This design was run with modified .lib files in place of the original ASAP7 PDK's. Gate delays, capacitances and power were changed (see the excerpt below), so these are not the results of the original ASAP7. The PDK's .lef, .gds and wire RC files are unchanged.

[config.mk]
export PLATFORM = asap7
export DESIGN_NAME = fetch_queue_unit
export DESIGN_NICKNAME = d
export VERILOG_FILES = /design/src/rtl/fetch_queue_unit.sv
export SDC_FILE = /design/constraint.sdc
export NUM_CORES = 1
export LEC_CHECK = 0
export BUFFER_PORTS_ARGS = -buffer_cell BUFx2_ASAP7_75t_R
export CORE_MARGIN = 0.75
export CORE_UTILIZATION = 50
export CORNER = TC
export CTS_CLUSTER_DIAMETER = 5
export DETAILED_ROUTE_END_ITERATION = 7
export PLACE_DENSITY_LB_ADDON = 0.08
export SKIP_CTS_REPAIR_TIMING = 1
export SYNTH_ARGS = -nofsm -noshare
export SYNTH_HDL_FRONTEND = slang
export SYNTH_SLANG_ARGS = --single-unit
export TC_NLDM_LIB_FILES = /design/modified/asap7sc7p5t_AO_RVT_TT_nldm_211120.lib /design/modified/asap7sc7p5t_INVBUF_RVT_TT_nldm_220122.lib /design/modified/asap7sc7p5t_OA_RVT_TT_nldm_211120.lib /design/modified/asap7sc7p5t_SIMPLE_RVT_TT_nldm_211120.lib /design/modified/asap7sc7p5t_SEQ_RVT_TT_nldm_220123.lib
[constraint.sdc]
# times in ps, capacitances in fF
create_clock -name clk -period 250 [get_ports clk]
set_input_delay 75 -clock clk [delete_from_list [all_inputs] [get_ports clk]]
set_output_delay 75 -clock clk [all_outputs]
set_load 10 [all_outputs]
[src/rtl/fetch_queue_unit.sv]
// -----------------------------------------------------------------------------
// fetch_queue_unit
//
// Instruction-fetch stage. It holds the PC and drives a word address to a
// combinational instruction memory. Each fetched instruction is buffered
// together with its PC+4 in a DEPTH-entry FIFO that feeds decode.
// A branch redirect flushes the FIFO and reloads the PC.
//
// Parameters:
//   DEPTH     FIFO entries (power of two, >= 2)
//   ADDR_W    instruction memory word-address width
//   RESET_PC  PC value after reset
//
// Ports:
//   clk             clock, all state updates on the rising edge
//   rst             synchronous active-high reset
//   imem_addr       word address to instruction memory (pc[ADDR_W+1:2])
//   imem_rdata      instruction at imem_addr, returned in the same cycle
//   out_valid       FIFO head is valid
//   out_ready       decode accepts the FIFO head
//   out_instr       head instruction, 0 when empty
//   out_pc_next     head PC+4, 0 when empty
//   redirect_valid  flush request / taken branch
//   redirect_pc     new PC; bits [1:0] are forced to 0
//   count           current FIFO occupancy
//
// Optional feature (macro FETCH_PERF_CNT_EN):
//   perf_fetch      number of pushes since reset (wraps at 2^32)
//   perf_flush      number of entries discarded by redirects (wraps at 2^32)
// -----------------------------------------------------------------------------
module fetch_queue_unit #(
    parameter int          DEPTH    = 4,
    parameter int          ADDR_W   = 10,
    parameter logic [31:0] RESET_PC = 32'h0000_0000
) (
    input  logic                       clk,
    input  logic                       rst,
    output logic [ADDR_W-1:0]          imem_addr,
    input  logic [31:0]                imem_rdata,
    output logic                       out_valid,
    input  logic                       out_ready,
    output logic [31:0]                out_instr,
    output logic [31:0]                out_pc_next,
    input  logic                       redirect_valid,
    input  logic [31:0]                redirect_pc,
    output logic [$clog2(DEPTH+1)-1:0] count
`ifdef FETCH_PERF_CNT_EN
    ,
    output logic [31:0]                perf_fetch,
    output logic [31:0]                perf_flush
`endif
);

    localparam int PW = $clog2(DEPTH);
    localparam int CW = $clog2(DEPTH + 1);

    logic [31:0]   pc;
    logic [31:0]   pc_plus4;
    logic [PW-1:0] wr_ptr;
    logic [PW-1:0] rd_ptr;
    logic [31:0]   instr_q [DEPTH];
    logic [31:0]   pcn_q   [DEPTH];
    logic          push;
    logic          pop;

    // The two low bits of a redirect target are ignored.
    logic [1:0]    unused_redirect_lsbs;
    assign unused_redirect_lsbs = redirect_pc[1:0];

    assign pc_plus4  = pc + 32'd4;
    assign imem_addr = pc[ADDR_W+1:2];

    // Output handshake: the head entry transfers on any cycle where
    // out_valid && out_ready. out_valid depends only on the registered
    // occupancy, never on out_ready. Once raised, it stays high until the
    // entry is taken, or until a redirect or reset clears the queue.
    assign out_valid = (count != '0);
    assign pop       = out_valid && out_ready;

    // A full queue can still accept a push when the head leaves in the same
    // cycle. A redirect suppresses fetch for that cycle. The instruction at
    // the old PC is stale.
    assign push = !redirect_valid && ((count < CW'(DEPTH)) || pop);

    assign out_instr   = out_valid ? instr_q[rd_ptr] : 32'd0;
    assign out_pc_next = out_valid ? pcn_q[rd_ptr]   : 32'd0;

    always_ff @(posedge clk) begin
        if (rst) begin
            pc     <= RESET_PC;
            wr_ptr <= '0;
            rd_ptr <= '0;
            count  <= '0;
        end else if (redirect_valid) begin
            // Any pop this cycle still counts as delivered. Everything left
            // in the queue is dropped.
            pc     <= {redirect_pc[31:2], 2'b00};
            wr_ptr <= '0;
            rd_ptr <= '0;
            count  <= '0;
        end else begin
            if (push) begin
                pc     <= pc_plus4;
                wr_ptr <= wr_ptr + PW'(1);
            end
            if (pop) begin
                rd_ptr <= rd_ptr + PW'(1);
            end
            count <= count + CW'(push) - CW'(pop);
        end
    end

    // Storage has no reset. Empty entries are masked at the outputs.
    always_ff @(posedge clk) begin
        if (push && !rst) begin
            instr_q[wr_ptr] <= imem_rdata;
            pcn_q[wr_ptr]   <= pc_plus4;
        end
    end

`ifdef FETCH_PERF_CNT_EN
    always_ff @(posedge clk) begin
        if (rst) begin
            perf_fetch <= '0;
            perf_flush <= '0;
        end else begin
            if (push) begin
                perf_fetch <= perf_fetch + 32'd1;
            end
            if (redirect_valid) begin
                perf_flush <= perf_flush + 32'(count) - 32'(pop);
            end
        end
    end
`endif

endmodule
[asap7_excerpts/config.mk]
# From asap7/config.mk (excerpt)
# A value set with ?= is a default, which the design's own settings replace.
export DONT_USE_CELLS          = *x1p*_ASAP7* *xp*_ASAP7*
export DONT_USE_CELLS          += SDF* ICG*
export IO_PLACER_H             ?= M4
export IO_PLACER_V             ?= M5
export PLACE_DENSITY ?= 0.60
export MIN_ROUTING_LAYER       ?= M2
export MIN_CLK_ROUTING_LAYER   ?= M4
export MAX_ROUTING_LAYER       ?= M7
[asap7_excerpts/tech.lef]
# From asap7/lef/asap7_tech_1x_201209.lef (excerpt)
LAYER M2
  TYPE ROUTING ;
  DIRECTION HORIZONTAL ;
  WIDTH 0.018 ;
  PITCH 0.045 0.036 ;
END M2
LAYER M3
  TYPE ROUTING ;
  DIRECTION VERTICAL ;
  PITCH 0.036 ;
  WIDTH 0.018 ;
END M3
LAYER M4
  TYPE ROUTING ;
  DIRECTION HORIZONTAL ;
  PITCH 0.048 ;
  WIDTH 0.024 ;
END M4
LAYER M5
  TYPE ROUTING ;
  DIRECTION VERTICAL ;
  PITCH 0.048 ;
  WIDTH 0.024 ;
END M5
LAYER M6
  TYPE ROUTING ;
  DIRECTION HORIZONTAL ;
  PITCH 0.064 ;
  WIDTH 0.032 ;
END M6
LAYER M7
  TYPE ROUTING ;
  DIRECTION VERTICAL ;
  PITCH 0.064 ;
  WIDTH 0.032 ;
  TYPE ROUTING ;
  DIRECTION VERTICAL ;
END M7
# From asap7/lef/asap7sc7p5t_28_R_1x_220121a.lef (excerpt)
SITE asap7sc7p5t
  CLASS CORE ;
  SIZE 0.054 BY 0.270 ;
END asap7sc7p5t
[asap7_excerpts/setRC.tcl]
# From asap7/setRC.tcl (excerpt)
# kohm/um and fF/um, for estimates until the routed wires are extracted.
set_layer_rc -layer M2 -resistance 4.62311E-02 -capacitance 1.84542E-01
set_layer_rc -layer M3 -resistance 3.63251E-02 -capacitance 1.53955E-01
set_layer_rc -layer M4 -resistance 2.03083E-02 -capacitance 1.89434E-01
set_layer_rc -layer M5 -resistance 1.93005E-02 -capacitance 1.71593E-01
set_layer_rc -layer M6 -resistance 1.18619E-02 -capacitance 1.76146E-01
set_layer_rc -layer M7 -resistance 1.25311E-02 -capacitance 1.47030E-01
set_wire_rc -signal -resistance 3.23151E-02 -capacitance 1.73323E-01
set_wire_rc -clock -resistance 5.13971E-02 -capacitance 1.44549E-01
[asap7_excerpts/modified/cells.lib]
/* Modified .lib (not the original ASAP7 values) */
/* An excerpt, not the whole library; the values are the modified ones that the flow read. Cells:
   for some kinds of gate, the type with the most instances after synthesis (run 1). It also covers
   part of the worst setup path after layout (run 1). Some of that path's arcs have their delay
   table, with only the index points near the path's slews and loads. Where several tables fit an
   arc's edges, the slowest sets its delay; tables that set no delay on this path are left out. The
   other tables are samples, cut to their first index points. All files have the units and
   conditions of the first. Other cells, attributes and tables are omitted. */
/* /design/modified/asap7sc7p5t_AO_RVT_TT_nldm_211120.lib (modified) */
library (asap7sc7p5t_AO_RVT_TT_nldm_211120) {
  delay_model : table_lookup;
  capacitive_load_unit (1,ff);
  leakage_power_unit : "1pW";
  time_unit : "1ps";
  voltage_unit : "1V";
  input_threshold_pct_fall : 50;
  input_threshold_pct_rise : 50;
  nom_voltage : 0.7;
  output_threshold_pct_fall : 50;
  output_threshold_pct_rise : 50;
  slew_lower_threshold_pct_fall : 10;
  slew_lower_threshold_pct_rise : 10;
  slew_upper_threshold_pct_fall : 90;
  slew_upper_threshold_pct_rise : 90;
  lu_table_template (delay_template_7x7_x1) {
    variable_1 : input_net_transition;
    variable_2 : total_output_net_capacitance;
  }
  power_lut_template (power_template_7x7_x1) {
    variable_1 : input_transition_time;
    variable_2 : total_output_net_capacitance;
  }
  cell (AO21x1_ASAP7_75t_R) {
    area : 0.08748;
    leakage_power () {
      value : 71.5865;
    }
    pin (Y) {
      direction : output;
      function : "(A1 * A2) + (B)";
      max_capacitance : 46.08;
      timing () {
        related_pin : "A1";
        timing_sense : positive_unate;
        timing_type : combinational;
        cell_rise (delay_template_7x7_x1) {
          index_1 ("5, 10, 20");
          index_2 ("0.72, 1.44");
          values ( \
            "10.9385, 13.0855", \
            "11.6654, 13.8113", \
            "13.0005, 15.1486" \
          );
        }
      }
      internal_power () {
        related_pin : "B";
        when : "(!A1 * !A2)";
        rise_power (power_template_7x7_x1) {
          index_1 ("5, 10");
          index_2 ("0.72, 1.44, 2.88");
          values ( \
            "0.155651, 0.161894, 0.167005", \
            "0.149244, 0.155135, 0.160434" \
          );
        }
      }
    }
    pin (A1) {
      direction : input;
      capacitance : 0.567145;
    }
    pin (A2) {
      direction : input;
      capacitance : 0.58142;
    }
    pin (B) {
      direction : input;
      capacitance : 0.582152;
    }
  }
}
/* /design/modified/asap7sc7p5t_INVBUF_RVT_TT_nldm_220122.lib (modified) */
library (asap7sc7p5t_INVBUF_RVT_TT_nldm_211120) {
  lu_table_template (delay_template_7x7_x1) {
    variable_1 : input_net_transition;
    variable_2 : total_output_net_capacitance;
  }
  cell (BUFx12f_ASAP7_75t_R) {
    area : 0.26244;
    pin (Y) {
      direction : output;
      function : "A";
      max_capacitance : 368.64;
      timing () {
        related_pin : "A";
        timing_sense : positive_unate;
        timing_type : combinational;
        cell_fall (delay_template_7x7_x1) {
          index_1 ("5, 10");
          index_2 ("46.08, 92.16");
          values ( \
            "20.6737, 29.9592", \
            "22.0027, 31.3017" \
          );
        }
      }
    }
    pin (A) {
      direction : input;
      capacitance : 2.34288;
    }
  }
  cell (BUFx2_ASAP7_75t_R) {
    area : 0.0729;
    leakage_power () {
      value : 69.5773;
    }
    pin (Y) {
      direction : output;
      function : "A";
      max_capacitance : 92.16;
    }
    pin (A) {
      direction : input;
      capacitance : 0.534279;
    }
  }
  cell (BUFx3_ASAP7_75t_R) {
    area : 0.08748;
    pin (Y) {
      direction : output;
      function : "A";
      max_capacitance : 92.16;
      timing () {
        related_pin : "A";
        timing_sense : positive_unate;
        timing_type : combinational;
        cell_rise (delay_template_7x7_x1) {
          index_1 ("5, 10, 20");
          index_2 ("2.88, 5.76, 11.52");
          values ( \
            "12.4201, 15.375, 20.8881", \
            "13.6522, 16.6053, 22.1246", \
            "15.9394, 18.8727, 24.3328" \
          );
        }
      }
    }
    pin (A) {
      direction : input;
      capacitance : 0.62959;
    }
  }
  cell (BUFx4f_ASAP7_75t_R) {
    area : 0.11664;
    pin (Y) {
      direction : output;
      function : "A";
      max_capacitance : 184.32;
      timing () {
        related_pin : "A";
        timing_sense : positive_unate;
        timing_type : combinational;
        cell_fall (delay_template_7x7_x1) {
          index_1 ("20, 40");
          index_2 ("2.88, 5.76");
          values ( \
            "16.0587, 18.1586", \
            "20.4037, 22.5982" \
          );
        }
      }
    }
    pin (A) {
      direction : input;
      capacitance : 1.00419;
    }
  }
  cell (INVx1_ASAP7_75t_R) {
    area : 0.04374;
    leakage_power () {
      value : 31.7185;
    }
    pin (Y) {
      direction : output;
      function : "!A";
      max_capacitance : 46.08;
      timing () {
        related_pin : "A";
        timing_sense : negative_unate;
        timing_type : combinational;
        cell_rise (delay_template_7x7_x1) {
          index_1 ("5, 10, 20");
          index_2 ("0.72, 1.44, 2.88");
          values ( \
            "4.48965, 6.39681, 10.1241", \
            "5.65458, 7.55034, 11.2534", \
            "7.53558, 9.92459, 13.757" \
          );
        }
      }
    }
    pin (A) {
      direction : input;
      capacitance : 0.712917;
    }
  }
}
/* /design/modified/asap7sc7p5t_OA_RVT_TT_nldm_211120.lib (modified) */
library (asap7sc7p5t_OA_RVT_TT_nldm_211120) {
  lu_table_template (delay_template_7x7_x1) {
    variable_1 : input_net_transition;
    variable_2 : total_output_net_capacitance;
  }
  power_lut_template (power_template_7x7_x1) {
    variable_1 : input_transition_time;
    variable_2 : total_output_net_capacitance;
  }
  cell (OA211x2_ASAP7_75t_R) {
    area : 0.11664;
    leakage_power () {
      value : 129.926;
    }
    pin (Y) {
      direction : output;
      function : "(A1 * B * C) + (A2 * B * C)";
      max_capacitance : 92.16;
      timing () {
        related_pin : "B";
        timing_sense : positive_unate;
        timing_type : combinational;
        when : "(A1 * !A2 * C)";
        cell_rise (delay_template_7x7_x1) {
          index_1 ("20, 40");
          index_2 ("1.44, 2.88");
          values ( \
            "16.4978, 18.7334", \
            "19.0486, 21.243" \
          );
        }
      }
      internal_power () {
        related_pin : "C";
        when : "(!A1 * A2 * B)";
        rise_power (power_template_7x7_x1) {
          index_1 ("5, 10");
          index_2 ("1.44, 2.88, 5.76");
          values ( \
            "0.357604, 0.36935, 0.384358", \
            "0.353858, 0.365869, 0.381908" \
          );
        }
      }
    }
    pin (A1) {
      direction : input;
      capacitance : 0.444164;
    }
    pin (A2) {
      direction : input;
      capacitance : 0.470386;
    }
    pin (B) {
      direction : input;
      capacitance : 0.358369;
    }
    pin (C) {
      direction : input;
      capacitance : 0.368053;
    }
  }
  cell (OA21x2_ASAP7_75t_R) {
    area : 0.10206;
    pin (Y) {
      direction : output;
      function : "(A1 * B) + (A2 * B)";
      max_capacitance : 92.16;
      timing () {
        related_pin : "A2";
        timing_sense : positive_unate;
        timing_type : combinational;
        cell_rise (delay_template_7x7_x1) {
          index_1 ("5, 10, 20");
          index_2 ("1.44, 2.88");
          values ( \
            "11.0639, 13.0471", \
            "11.8578, 13.8417", \
            "13.544, 15.546" \
          );
        }
      }
    }
    pin (A1) {
      direction : input;
      capacitance : 0.504762;
    }
    pin (A2) {
      direction : input;
      capacitance : 0.532251;
    }
    pin (B) {
      direction : input;
      capacitance : 0.521115;
    }
  }
}
/* /design/modified/asap7sc7p5t_SIMPLE_RVT_TT_nldm_211120.lib (modified) */
library (asap7sc7p5t_SIMPLE_RVT_TT_nldm_211120) {
  lu_table_template (delay_template_7x7_x1) {
    variable_1 : input_net_transition;
    variable_2 : total_output_net_capacitance;
  }
  cell (AND2x2_ASAP7_75t_R) {
    area : 0.08748;
    leakage_power () {
      value : 88.3737;
    }
    pin (Y) {
      direction : output;
      function : "(A * B)";
      max_capacitance : 92.16;
      timing () {
        related_pin : "A";
        timing_sense : positive_unate;
        timing_type : combinational;
        cell_rise (delay_template_7x7_x1) {
          index_1 ("5, 10, 20");
          index_2 ("1.44, 2.88");
          values ( \
            "18.0519, 21.3806", \
            "19.1771, 22.4958", \
            "21.3217, 24.6347" \
          );
        }
      }
    }
    pin (A) {
      direction : input;
      capacitance : 0.531659;
    }
    pin (B) {
      direction : input;
      capacitance : 0.578954;
    }
  }
  cell (FAx1_ASAP7_75t_R) {
    area : 0.20412;
    leakage_power () {
      value : 108.216;
    }
    pin (CON) {
      direction : output;
      function : "(!A * !B) + (!A * !CI) + (!B * !CI)";
      max_capacitance : 46.08;
      timing () {
        related_pin : "A";
        timing_sense : negative_unate;
        timing_type : combinational;
        cell_rise (delay_template_7x7_x1) {
          index_1 ("5, 10, 20");
          index_2 ("0.72, 1.44");
          values ( \
            "10.6861, 13.8208", \
            "11.5762, 14.7409", \
            "13.169, 16.3297" \
          );
        }
      }
    }
    pin (SN) {
      direction : output;
      function : "(A * B * !CI) + (A * !B * CI) + (!A * B * CI) + (!A * !B * !CI)";
      max_capacitance : 46.08;
    }
    pin (A) {
      direction : input;
      capacitance : 1.80869;
    }
    pin (B) {
      direction : input;
      capacitance : 1.97674;
    }
    pin (CI) {
      direction : input;
      capacitance : 1.47952;
    }
  }
  cell (NAND2x1_ASAP7_75t_R) {
    area : 0.08748;
    leakage_power () {
      value : 44.7054;
    }
    pin (Y) {
      direction : output;
      function : "(!A) + (!B)";
      max_capacitance : 46.08;
      timing () {
        related_pin : "B";
        timing_sense : negative_unate;
        timing_type : combinational;
        cell_rise (delay_template_7x7_x1) {
          index_1 ("80, 160, 320");
          index_2 ("0.72, 1.44");
          values ( \
            "21.2544, 27.0129", \
            "29.4767, 37.2164", \
            "41.819, 51.8925" \
          );
        }
      }
    }
    pin (A) {
      direction : input;
      capacitance : 1.16842;
    }
    pin (B) {
      direction : input;
      capacitance : 1.16859;
    }
  }
  cell (NOR2x1_ASAP7_75t_R) {
    area : 0.08748;
    leakage_power () {
      value : 50.0583;
    }
    pin (Y) {
      direction : output;
      function : "(!A * !B)";
      max_capacitance : 46.08;
      timing () {
        related_pin : "A";
        timing_sense : negative_unate;
        timing_type : combinational;
        cell_rise (delay_template_7x7_x1) {
          index_1 ("5, 10, 20");
          index_2 ("0.72, 1.44, 2.88");
          values ( \
            "7.69181, 10.017, 14.5977", \
            "8.93795, 11.2815, 15.886", \
            "10.9165, 13.5242, 18.1535" \
          );
        }
      }
    }
    pin (A) {
      direction : input;
      capacitance : 0.951292;
    }
    pin (B) {
      direction : input;
      capacitance : 0.966321;
    }
  }
  cell (OR3x1_ASAP7_75t_R) {
    area : 0.08748;
    leakage_power () {
      value : 79.0292;
    }
    pin (Y) {
      direction : output;
      function : "(A) + (B) + (C)";
      max_capacitance : 46.08;
      timing () {
        related_pin : "A";
        timing_sense : positive_unate;
        timing_type : combinational;
        cell_rise (delay_template_7x7_x1) {
          index_1 ("5, 10, 20");
          index_2 ("0.72, 1.44");
          values ( \
            "11.309, 13.9102", \
            "12.7333, 15.3297", \
            "15.1771, 17.7797" \
          );
        }
      }
    }
    pin (A) {
      direction : input;
      capacitance : 0.763047;
    }
    pin (B) {
      direction : input;
      capacitance : 0.71345;
    }
    pin (C) {
      direction : input;
      capacitance : 0.713819;
    }
  }
  cell (TIELOx1_ASAP7_75t_R) {
    area : 0.04374;
    leakage_power () {
      value : 1.25825;
    }
    pin (L) {
      direction : output;
      function : "0";
    }
  }
  cell (XNOR2x2_ASAP7_75t_R) {
    area : 0.16038;
    leakage_power () {
      value : 160.845;
    }
    pin (Y) {
      direction : output;
      function : "(A * B) + (!A * !B)";
      max_capacitance : 92.16;
      timing () {
        related_pin : "A";
        timing_sense : positive_unate;
        timing_type : combinational;
        when : "B";
        cell_rise (delay_template_7x7_x1) {
          index_1 ("5, 10, 20");
          index_2 ("1.44, 2.88, 5.76");
          values ( \
            "11.8424, 13.8409, 17.2731", \
            "12.4668, 14.4651, 17.8979", \
            "13.6825, 15.6742, 19.0943" \
          );
        }
      }
    }
    pin (A) {
      direction : input;
      capacitance : 0.904569;
    }
    pin (B) {
      direction : input;
      capacitance : 0.874524;
    }
  }
}
/* /design/modified/asap7sc7p5t_SEQ_RVT_TT_nldm_220123.lib (modified) */
library (asap7sc7p5t_SEQ_RVT_TT_nldm_220123) {
  lu_table_template (delay_template_7x7) {
    variable_1 : input_net_transition;
    variable_2 : total_output_net_capacitance;
  }
  power_lut_template (passive_power_template_7x1) {
    variable_1 : input_transition_time;
  }
  cell (DFFHQNx1_ASAP7_75t_R) {
    area : 0.2916;
    leakage_power () {
      value : 144.734;
    }
    pin (QN) {
      direction : output;
      function : "IQN";
      max_capacitance : 46.08;
    }
    pin (CLK) {
      direction : input;
      capacitance : 0.43201;
      internal_power () {
        when : "(!D * !QN)";
        fall_power (passive_power_template_7x1) {
          index_1 ("5, 10");
          values ( \
            "1.07881, 1.07236" \
          );
        }
      }
    }
    pin (D) {
      direction : input;
      capacitance : 0.508528;
    }
    ff (IQN,IQNN) {
      clocked_on : "CLK";
      next_state : "!D";
    }
  }
  cell (DFFHQNx3_ASAP7_75t_R) {
    area : 0.32076;
    pin (QN) {
      direction : output;
      function : "IQN";
      max_capacitance : 92.16;
      timing () {
        related_pin : "CLK";
        timing_sense : non_unate;
        timing_type : rising_edge;
        cell_fall (delay_template_7x7) {
          index_1 ("10, 20");
          index_2 ("2.88, 5.76, 11.52");
          values ( \
            "41.2215, 45.7136, 52.4884", \
            "43.1187, 47.6104, 54.3856" \
          );
        }
      }
    }
    pin (CLK) {
      direction : input;
      capacitance : 0.432488;
    }
    pin (D) {
      direction : input;
      capacitance : 0.508399;
    }
    ff (IQN,IQNN) {
      clocked_on : "CLK";
      next_state : "!D";
    }
  }
}
The following results are with the modified .lib, not the original.
## Yosys cells after proc, flatten, opt, wreduce, memory -nomap -nowiden

Memory sizes are Yosys's and may differ from the RTL's. A register that Yosys moved wholly into a read port is not among the register bits.
Cells that the tools add are included.

| storage, ports and cells | value |
|---|---|
| register bits | 39 |
| latch bits | 0 |
| memory bits (writable) | 256 |
| ROM bits | 0 |
| input bits | 68 |
| output and inout port bits | 78 |
| word-level logic and storage cells | 32 |
| memories kept | 2 |

Memories:

| name | words | width | read ports | clocked after memory_dff | write ports | line | source |
|---|---|---|---|---|---|---|---|
| instr_q | 4 | 32 | 1 | 1 | 1 | 61 | `logic [31:0] instr_q [DEPTH];` |
| pcn_q | 4 | 32 | 1 | 1 | 1 | 62 | `logic [31:0] pcn_q [DEPTH];` |

| cells by class | value |
|---|---|
| add/sub/neg operators | 5 |
| $mul | 0 |
| divide/modulo/power cells | 0 |
| order comparisons | 1 |
| eq/ne operators | 0 |
| shift operators | 0 |
| mux-type cells | 10 |
| bitwise operators | 0 |
| reductions and logical operators | 9 |

Operator list:

| kind | count |
|---|---|
| $mux 32 | 4 |
| $add 32x3->32 const B | 1 |
| $mux 2 | 4 |
| $add 2x1->2 const B | 2 |
| $add 3x1->3 | 1 |
| $logic_and 1x1->1 | 3 |
| $lt 3x3->1 const B | 1 |
| $reduce_bool 3->1 | 1 |
| $sub 3x1->3 | 1 |
| $logic_not 1->1 | 2 |
| $mux 1 | 2 |
| $reduce_bool 2->1 | 1 |
| $reduce_or 2->1 | 1 |
| $logic_or 1x1->1 | 1 |

## Logic depth before layout (Yosys ltp)

Gate-level depths: netlist (run 1).

| logic depth | value |
|---|---|
| depth after elaboration | 7 |
| mapped depth | 8 |
| depth with buffers taken out | 6 |

## Least setup slack after synthesis (run 1)

No wires, ideal clock.

| timing | value |
|---|---|
| kind | input port to flip-flop |
| start | in out_ready |
| end | mem pcn_q[2][18] |
| library setup time | 7.6 ps |
| arrival time | 248.5 ps |
| required time | 242.4 ps |
| setup slack | -6.1 ps |
| stages | 8 |
| path buffers | 5 |
| cells stage by stage | BUFx2 OR2x2 BUFx2 AND4x1 BUFx2 BUFx2 BUFx2 AO31x2 |

| between the ends | value |
|---|---|
| cells in the longest elaborated chain, start to end | 6 |

Ends and longest elaborated chain:

| element | line | source |
|---|---|---|
| from (decl) | 41 | `input logic out_ready,` |
| $logic_and 1x1->1 | 78 | `assign pop = out_valid && out_ready;` |
| $logic_or 1x1->1 | 83 | `assign push = !redirect_valid && ((count < CW'(DEPTH)) \|\| pop);` |
| $logic_and 1x1->1 | 83 |  |
| $logic_and 1x1->1 | 115 | `if (push && !rst) begin` |
| $mux 1 | 115 |  |
| $mux 1 (not written as such) | 117 | `pcn_q[wr_ptr] <= pc_plus4;` |
| to (decl) | 62 |  |

No other way between the ends.

## Use of the excerpt's cells after synthesis (run 1)

Cells by type:

| cell type | count | area (µm²) |
|---|---|---|
| DFFHQNx1 | 287 | 83.689 |
| INVx1 | 181 | 7.917 |
| AO21x1 | 176 | 15.396 |
| NAND2x1 | 148 | 12.947 |
| BUFx2 | 141 | 10.279 |
| OA211x2 | 133 | 15.513 |
| AND2x2 | 118 | 10.323 |
| OA21x2 | 117 | 11.941 |
| NOR2x1 | 99 | 8.661 |
| OR3x1 | 22 | 1.925 |
| XNOR2x2 | 14 | 2.245 |
| BUFx3 | 4 | 0.350 |
| FAx1 | 1 | 0.204 |
| BUFx4f | 1 | 0.117 |
| TIELOx1 | 1 | 0.044 |
| types not in the excerpt (18) | 193 | 26.215 |
| total | 1636 | 207.765 |

## Worst setup path after layout (run 1), arc by arc

Extracted parasitics: loads include the wires, and delays are computed at the effective capacitance, not at the whole load.

| launch | value |
|---|---|
| kind | flip-flop to output port |
| clock arrival at the launching flip-flop | 67.7 ps |

Arc by arc:

| cell type | pins | transitions | input wire delay (ps) | input transition (ps) | fanout | load capacitance (fF) | arc delay (ps) | output arrival (ps) |
|---|---|---|---|---|---|---|---|---|
| DFFHQNx3 | CLK -> QN | rise -> fall | 0.0 | 10.1 | 5 | 6.37 | 46.4 | 114.1 |
| BUFx4f | A -> Y | fall -> fall | 0.2 | 23.8 | 1 | 2.47 | 16.5 | 130.8 |
| BUFx12f | A -> Y | fall -> fall | 0.2 | 6.5 | 44 | 52.36 | 12.6 | 143.6 |
| NAND2x1 | B -> Y | fall -> rise | 24.8 | 80.5 | 1 | 0.53 | 19.8 | 188.3 |
| OA211x2 | B -> Y | rise -> rise | 0.0 | 20.9 | 1 | 0.62 | 15.3 | 203.6 |
| OA21x2 | A2 -> Y | rise -> rise | 0.0 | 6.8 | 1 | 1.54 | 11.4 | 215.1 |
| BUFx3 | A -> Y | rise -> rise | 0.3 | 7.0 | 1 | 10.16 | 19.6 | 235.0 |

| at the end point | value |
|---|---|
| arrival time | 235.9 ps |
| required time | 175.0 ps |
| setup slack | -60.9 ps |

The following results are with the modified .lib, not the original.
==> metrics.md, run 1 <==
| Metric | Value |
|---|---|
| Status | finished with violations |
| Violated checks | negative setup slack |
| Synth Warn # | 1 |
| Sinks on Clock Net | 287 |
| HP Start | imem_rdata[29] |
| Fin crit period | roughly 310 ps |
| Total power | between 6 and 7 mW |
| CP Capture Type | output port |
| Fin. Hold Viols | 0 |
| PwrDens | about 25000 nW/um2 |
| Yosys reg bits | ~290 |
| Commonest non-fill, non-tap cell in the layout | DFFHQNx1 |
| Total wire length | between 4 and 5 mm |
| RSZ-0062 raised after global routing | yes |
| Max_cap viols | 0 |
| CP max FO | 44 |
| RR Startpoint | pc[5] |
| Synth top area cells | DFFHQNx1 (40%), OA211x2 (7.5%), AO21x1 (7.4%) |
| Ant diodes | 0 |
| Worst setup margin | -60.92 ps |
| DRT iter0 DRCs | a little over 300 |
| Design Area, Final | ~250 um2 |
| FMAX | roughly 3200 MHz |
| Critical path buffers and inverters | 3 |
| Die width | about 22 um |
| Die Height | 21.88 um |
| Reg2Reg Depth | 6 |
| Layout fillers | ~2.2k |
| WHS Path Cells | 2 |
| Crit path cell chain | BUFx4f, BUFx12f, NAND2x1, OA211x2, OA21x2, BUFx3 |
| Final GP Congestion | 0.5437 |
| Post-Syn Instances | ~1.6k |
| R2R setup slack | 14 ps |
| Average wire per standard cell | between 2 and 2.5 um |
| CP required | ~180 ps |
| Grt total ovfl | 0 |
| Classification of the worst setup path | flop to output port |
| Die area | around 480 um2 |
| Synth-to-Final Area Change | 18.32% |
| CTS HTree Levels | 2 |
| Nets | about 1.9k |
| Cell taking the most area after synthesis | DFFHQNx1 |
| Core ar. | between 400 and 500 um2 |
| IO Count | roughly 150 |
| M3 GRT Util | 21.74% |
| First-pass GRT wire length | between 7 and 8 mm |
| Crit path launch type | flop |
| M2 Track Usage GR | roughly 29% |
| Hold Path End | instr_q[0][29] |
| Fin util | between 50% and 60% |
| Clk slew on worst S/H paths | 11 ps |
| Gr busiest metal | M2 |
| IO buf count | 141 |
| CTS root buf | BUFx4 |
| Final HPWL DP | ~3 mm |
| Overall routing resource usage | a little under an eighth |
| Cell row count | 75 |
| M4 GRT Util | around 2.5% |
| Setup TNS | -2733 ps |
| Layout cell share with drive strength beyond 1 | 45.21% |
| Max IR drop VDD | around 9.4 mV |
| Static leakage | around 160 nW |
| Largest stage delay, worst path | about 46 ps |
| DR vias/cell | 7.610 |
| Vias in the first global route | between 10k and 15k |
| TritonCTS clock tree | done |
| Critical path's slowest cell | DFFHQNx3 |
| Worst-Skew Late Latency | roughly 68 ps |
| Worst path top cell family by delay | buffers and inverters |
| Clock buffer count from CTS | between 40 and 50 |
| Starting density of the core | slightly above 50% |
| Slew HR | roughly 73% |
| Path category of the worst min-delay check | input pin to flop |
| RR Endpoint | pcn_q[1][26] |
| Synthesized area | 207.8 um2 |
| Fin crit share | 124.4% |
| Drt drc | 0 |
| # setup viols final | between 60 and 70 |
| Clock Path Buffers | 3 |
| Post-synth cell types | 33 |
| Max Transition Viols Final | 0 |
| Post-DRT Antenna Nets | 0 |
| Via count | between 10k and 15k |
| Crit path DAT | between 200 and 250 ps |
| Detailed Routing Iterations Pass 1 | 4 |
| Pin count of the biggest net entering global routing | around 70 |
| Clock Skew | 4.616 ps |
| Syn avg cell area | around 0.13 um2 |
| Synth top area share | 40.28% |
| Sequential cell area fraction in the yosys report | 40.28% |
| Cell Area, Placed | ~220 um2 |
| Worst Tran Pin Value | 87.89 ps |
| Most frequent cells in the layout | DFFHQNx1 (285), INVx1 (181), AO21x1 (176) |
[layer usage]
metal | wire length, um | share of wire [%]
M2 | 2016 | 42
M5 | 127 | 2.7
M4 | 425 | 8.9
M6 | 0 | 0
M3 | 2221 | 46
M7 | 0 | 0
[logic make-up after synthesis]
family | after synthesis | share of synthesized area [%]
compound gates | 547 | 29.54
xor+xnor | 15 | 1.158
flops | 287 | 40.28
other cells | 1 | 0.02105
buf+inv | 327 | 8.982
simple gates | 457 | 19.86
fa+ha+maj | 2 | 0.1614
[worst max path at each step]
stage,from,to,slack [ps],cells past startpoint
6_report,flop,out_pc_next[15],-61,6
5_1_grt,flop,out_instr[8],-58,5
4_1_cts,count[0],out_instr[5],-58,4
3_5_place_dp,count[0],out_instr[5],15,4
3_3_place_gp,count[0],out_instr[5],15,4
2_1_floorplan,out_ready,pcn_q[2][18],0.02,8
[state kept, by name, indices dropped and copies added, names as in the netlist, named ones only]
signal / cells
wr_ptr: 2
pcn_q: 120
rd_ptr: 2
pc: 30
instr_q: 128
count: 3
[cell usage after synthesis]
master,number
AO21x1,176
AO33x2,1
OR2x2,20
OR4x2,1
AOI21x1,2
XOR2x2,1
BUFx2,141
INVx1,181
AO32x1,23
TIELOx1,1
OA21x2,117
AND2x2,118
OR3x1,22
BUFx4f,1
AO31x2,30
MAJx2,1
AOI211x1,1
AND3x1,8
OR4x1,19
OAI21x1,11
AND4x1,7
NAND3x1,1
AO221x1,3
DFFHQNx1,287
BUFx3,4
NOR2x1,99
OA211x2,133
OR5x1,5
FAx1,1
NAND2x1,148
XNOR2x2,14
NOR3x1,9
AO22x1,50
[power by group]
part / total [mW] / internal (mW) / switching, mW
combinational: 1.07 / 0.716 / 0.353
clock: 1.74 / 1.20 / 0.536
sequential: 3.25 / 3.09 / 0.159
total: 6.06 / 5.01 / 1.05
[worst reg2reg max path, stage by stage (launching register included)]
cell,delay [ps]
DFFHQNx1,33
OR5x1,50
BUFx3,27
OR3x1,45
BUFx3,27
OR2x2,30
AO32x1,19
[cell type report]
type	count	area (um2)	area share [%]
Clock inverter	18	1.341	0.5457
Inverter	181	7.917	3.221
Timing Repair Buffer	250	30.36	12.35
Tap cell	150	4.374	1.779
Multi-Input combinational cell	1021	108.8	44.25
Sequential cell	287	83.73	34.06
Tie cell	2	0.08748	0.03559
Clock buffer	59	9.244	3.760
[through the flow]
step / setup WS [ps] / hold slack, ps / cells
after floorplan: 0.02362 / 35.42 / 1637
after global placement: 15.35 / 35.98 / 1857
after detailed placement: 15.01 / 36.19 / 1857
after CTS: -58.40 / 22.08 / 1934
after global routing: -58.47 / 20.23 / 1968
final: -60.92 / 25.08 / 1968
Power figures use the tool's default switching activity.
==> inputs of run 2 (changes only) <==
Settings changed: CORE_UTILIZATION 50 to 29.
The following results are with the modified .lib, not the original.
==> metrics.md, run 2 (synthesis gave the netlist of run 1 again) <==
| Metric | Value |
|---|---|
| Max FFs per register | 128 |
| Crit path DAT | roughly 230 ps |
| Setup TNS | -2477 ps |
| TritonCTS clock tree | done |
| # setup viols final | between 60 and 70 |
| HP Start | imem_rdata[25] |
| Top sig layer | M5 |
| Die Height | between 20 and 30 um |
| Sw frac | roughly 16% |
| Final HPWL DP | roughly 3.6 mm |
| DRT iter0 DRCs | about 280 |
| Detailed Routing Iterations Pass 1 | 4 |
| FF+latch area | roughly 84 um2 |
| Worst setup margin | -50.19 ps |
| Cell Count Post-Placement | approximately 2.0k |
| Total wire length | between 5 and 6 mm |
| Hold Path End | instr_q[1][25] |
| P_sw | approximately 1.3 mW |
| Path category of the worst min-delay check | input pin to flop |
| Synth-to-Final Area Change | 23.07% |
| Sequential fraction of design power | around two fifths |
| RR Startpoint | pc[13] |
| Crit path cell chain | BUFx6f, BUFx12f, NAND2x2, OA211x2, OA21x2, BUFx4f |
| Pint | about 6.7 mW |
| Final GP Congestion | approximately 0.53 |
| Multi-input logic area | roughly 110 um2 |
| Grt total ovfl | 0 |
| WHS Path Cells | 2 |
| Slew HR | between 70% and 80% |
| CP required | roughly 180 ps |
| Layout fillers | 3433 |
| Combinational share of power | between 10% and 20% |
| First-pass GRT wire length | between 7 and 8 mm |
| Worst path top cell family by delay | buffers and inverters |
| CTS HTree Levels | 2 |
| Total power | 8.000 mW |
| Max Transition Viols Final | 0 |
| Drt drc | 0 |
| Nets | ~1.9k |
| IO buf count | 141 |
| Crit path launch type | flop |
| Layout cell share with drive strength beyond 1 | 44.46% |
| Status | finished with violations |
| RSZ-0062 raised after global routing | yes |
| M3 Routed Length | 2.453 mm |
| Vias in the first global route | 13.59k |
| RR Endpoint | pcn_q[2][23] |
| Fin crit period | between 300 and 400 ps |
| CTS root buf | BUFx8 |
| IO Count | approximately 150 |
| FMAX | 3331 MHz |
| Static leakage | approximately 160 nW |
| DR vias/cell | between 7 and 8 |
| Pre-CTS setup slack | ~12 ps |
| PwrDens | 31290 nW/um2 |
| Fin. Hold Viols | 0 |
| M4 WL | 401 um |
| CP max FO | 40 |
| Clock Power Share | 46.2% |
| Commonest non-fill, non-tap cell in the layout | DFFHQNx1 |
| R2R setup slack | ~11 ps |
| Ant diodes | 0 |
| Critical path's slowest cell | DFFHQNx3 |
| Reg2Reg Depth | 5 |
| Critical path buffers and inverters | 3 |
| Max_cap viols | 0 |
| Clk slew on worst S/H paths | ~7.4 ps |
| Average wire per standard cell | between 2 and 3 um |
| Post-DRT Antenna Nets | 0 |
| Largest stage delay, worst path | just under 40 ps |
| Clock Path Buffers | 3 |
| Via count | 15.00k |
| Cell row count | a little under 100 |
| Die area | ~800 um2 |
| Overall routing resource usage | under 10% |
| Most frequent cells in the layout | DFFHQNx1 (285), INVx1 (181), AO21x1 (176) |
| Biggest regs | instr_q (128), pcn_q (120), pc (30) |
| Die width | ~28 um |
| Max IR drop VDD | roughly 17 mV |
| Starting density of the core | approximately 29% |
| Violated checks | negative setup slack |
| Non-Filler Instances | 2086 |
| Pin count of the biggest net entering global routing | slightly above 70 |
| Sinks on Clock Net | 287 |
| Worst Tran Pin Value | 69.51 ps |
| Clock Skew | between 7 and 8 ps |
| WL M2 | roughly 2.5 mm |
| Largest Register | instr_q |
| Core ar. | between 700 and 800 um2 |
| Clock buffer count from CTS | between 50 and 60 |
| Classification of the worst setup path | flop to output port |
| Fin crit share | 120.1% |
| Worst-Skew Late Latency | slightly below 70 ps |
| CP Capture Type | output port |
==> run 2: cell count changes in the layout (fill, tap and decap cells not counted), sizes merged <==
cell	previous run	this run
BUF	309	318
INV	199	211
CKINVDC	0	1
==> run 2: worst register-to-register path: stages, from the launching register on <==
cell      delay (ps)
DFFHQNx1          37
OR5x1             57
OR4x2             57
BUFx3             31
OR2x2             35
AO31x2            16
==> run 2: power by group through the flow <==
stage	Combinational (mW)	Clock, mW	Sequential, mW
detailed placement	0.985	0	3.28
CTS	0.989	3.73	3.24
global route	1.08	3.80	3.26
global placement	0.983	0	3.28
finish	1.05	3.70	3.26
floorplan	0.853	0	3.27
==> run 2: through the flow <==
stage	hold slack (ps)	utilization, %	cell area (um2)
after floorplan	35.42	-	207.8
after global routing	20.08	36.15	255.7
after detailed placement	36.38	31.89	225.5
after CTS	18.54	35.14	248.5
final	24.61	36.15	255.7
after global placement	35.92	31.89	225.5
==> run 2: how the worst max path moves through the flow <==
stage,end,start,cells after the start
detailed placement,instr_q[2][16],redirect_valid,7
global placement,instr_q[2][19],redirect_valid,7
CTS,out_pc_next[11],count[0],4
finish,out_pc_next[2],flop,6
floorplan,pcn_q[2][18],out_ready,8
global route,out_instr[15],flop,6
==> run 2: per-layer routing <==
metal / GRT usage, % / up-vias
M7: 0 / -
M6: 0 / 0
M5: 1.825 / 0
M4: 2.206 / 156
M3: 15.08 / 645
M2: 19.95 / 8335
M1: - / 5859
==> run 2: final cells by class <==
| type | count | area share, % |
|---|---|---|
| Multi-Input combinational cell | 1021 | 41.95 |
| Tap cell | 246 | 2.806 |
| Clock buffer | 76 | 8.040 |
| Inverter | 181 | 3.096 |
| Timing Repair Buffer | 242 | 10.38 |
| Tie cell | 2 | 0.03421 |
| Sequential cell | 287 | 32.75 |
| Clock inverter | 31 | 0.9523 |
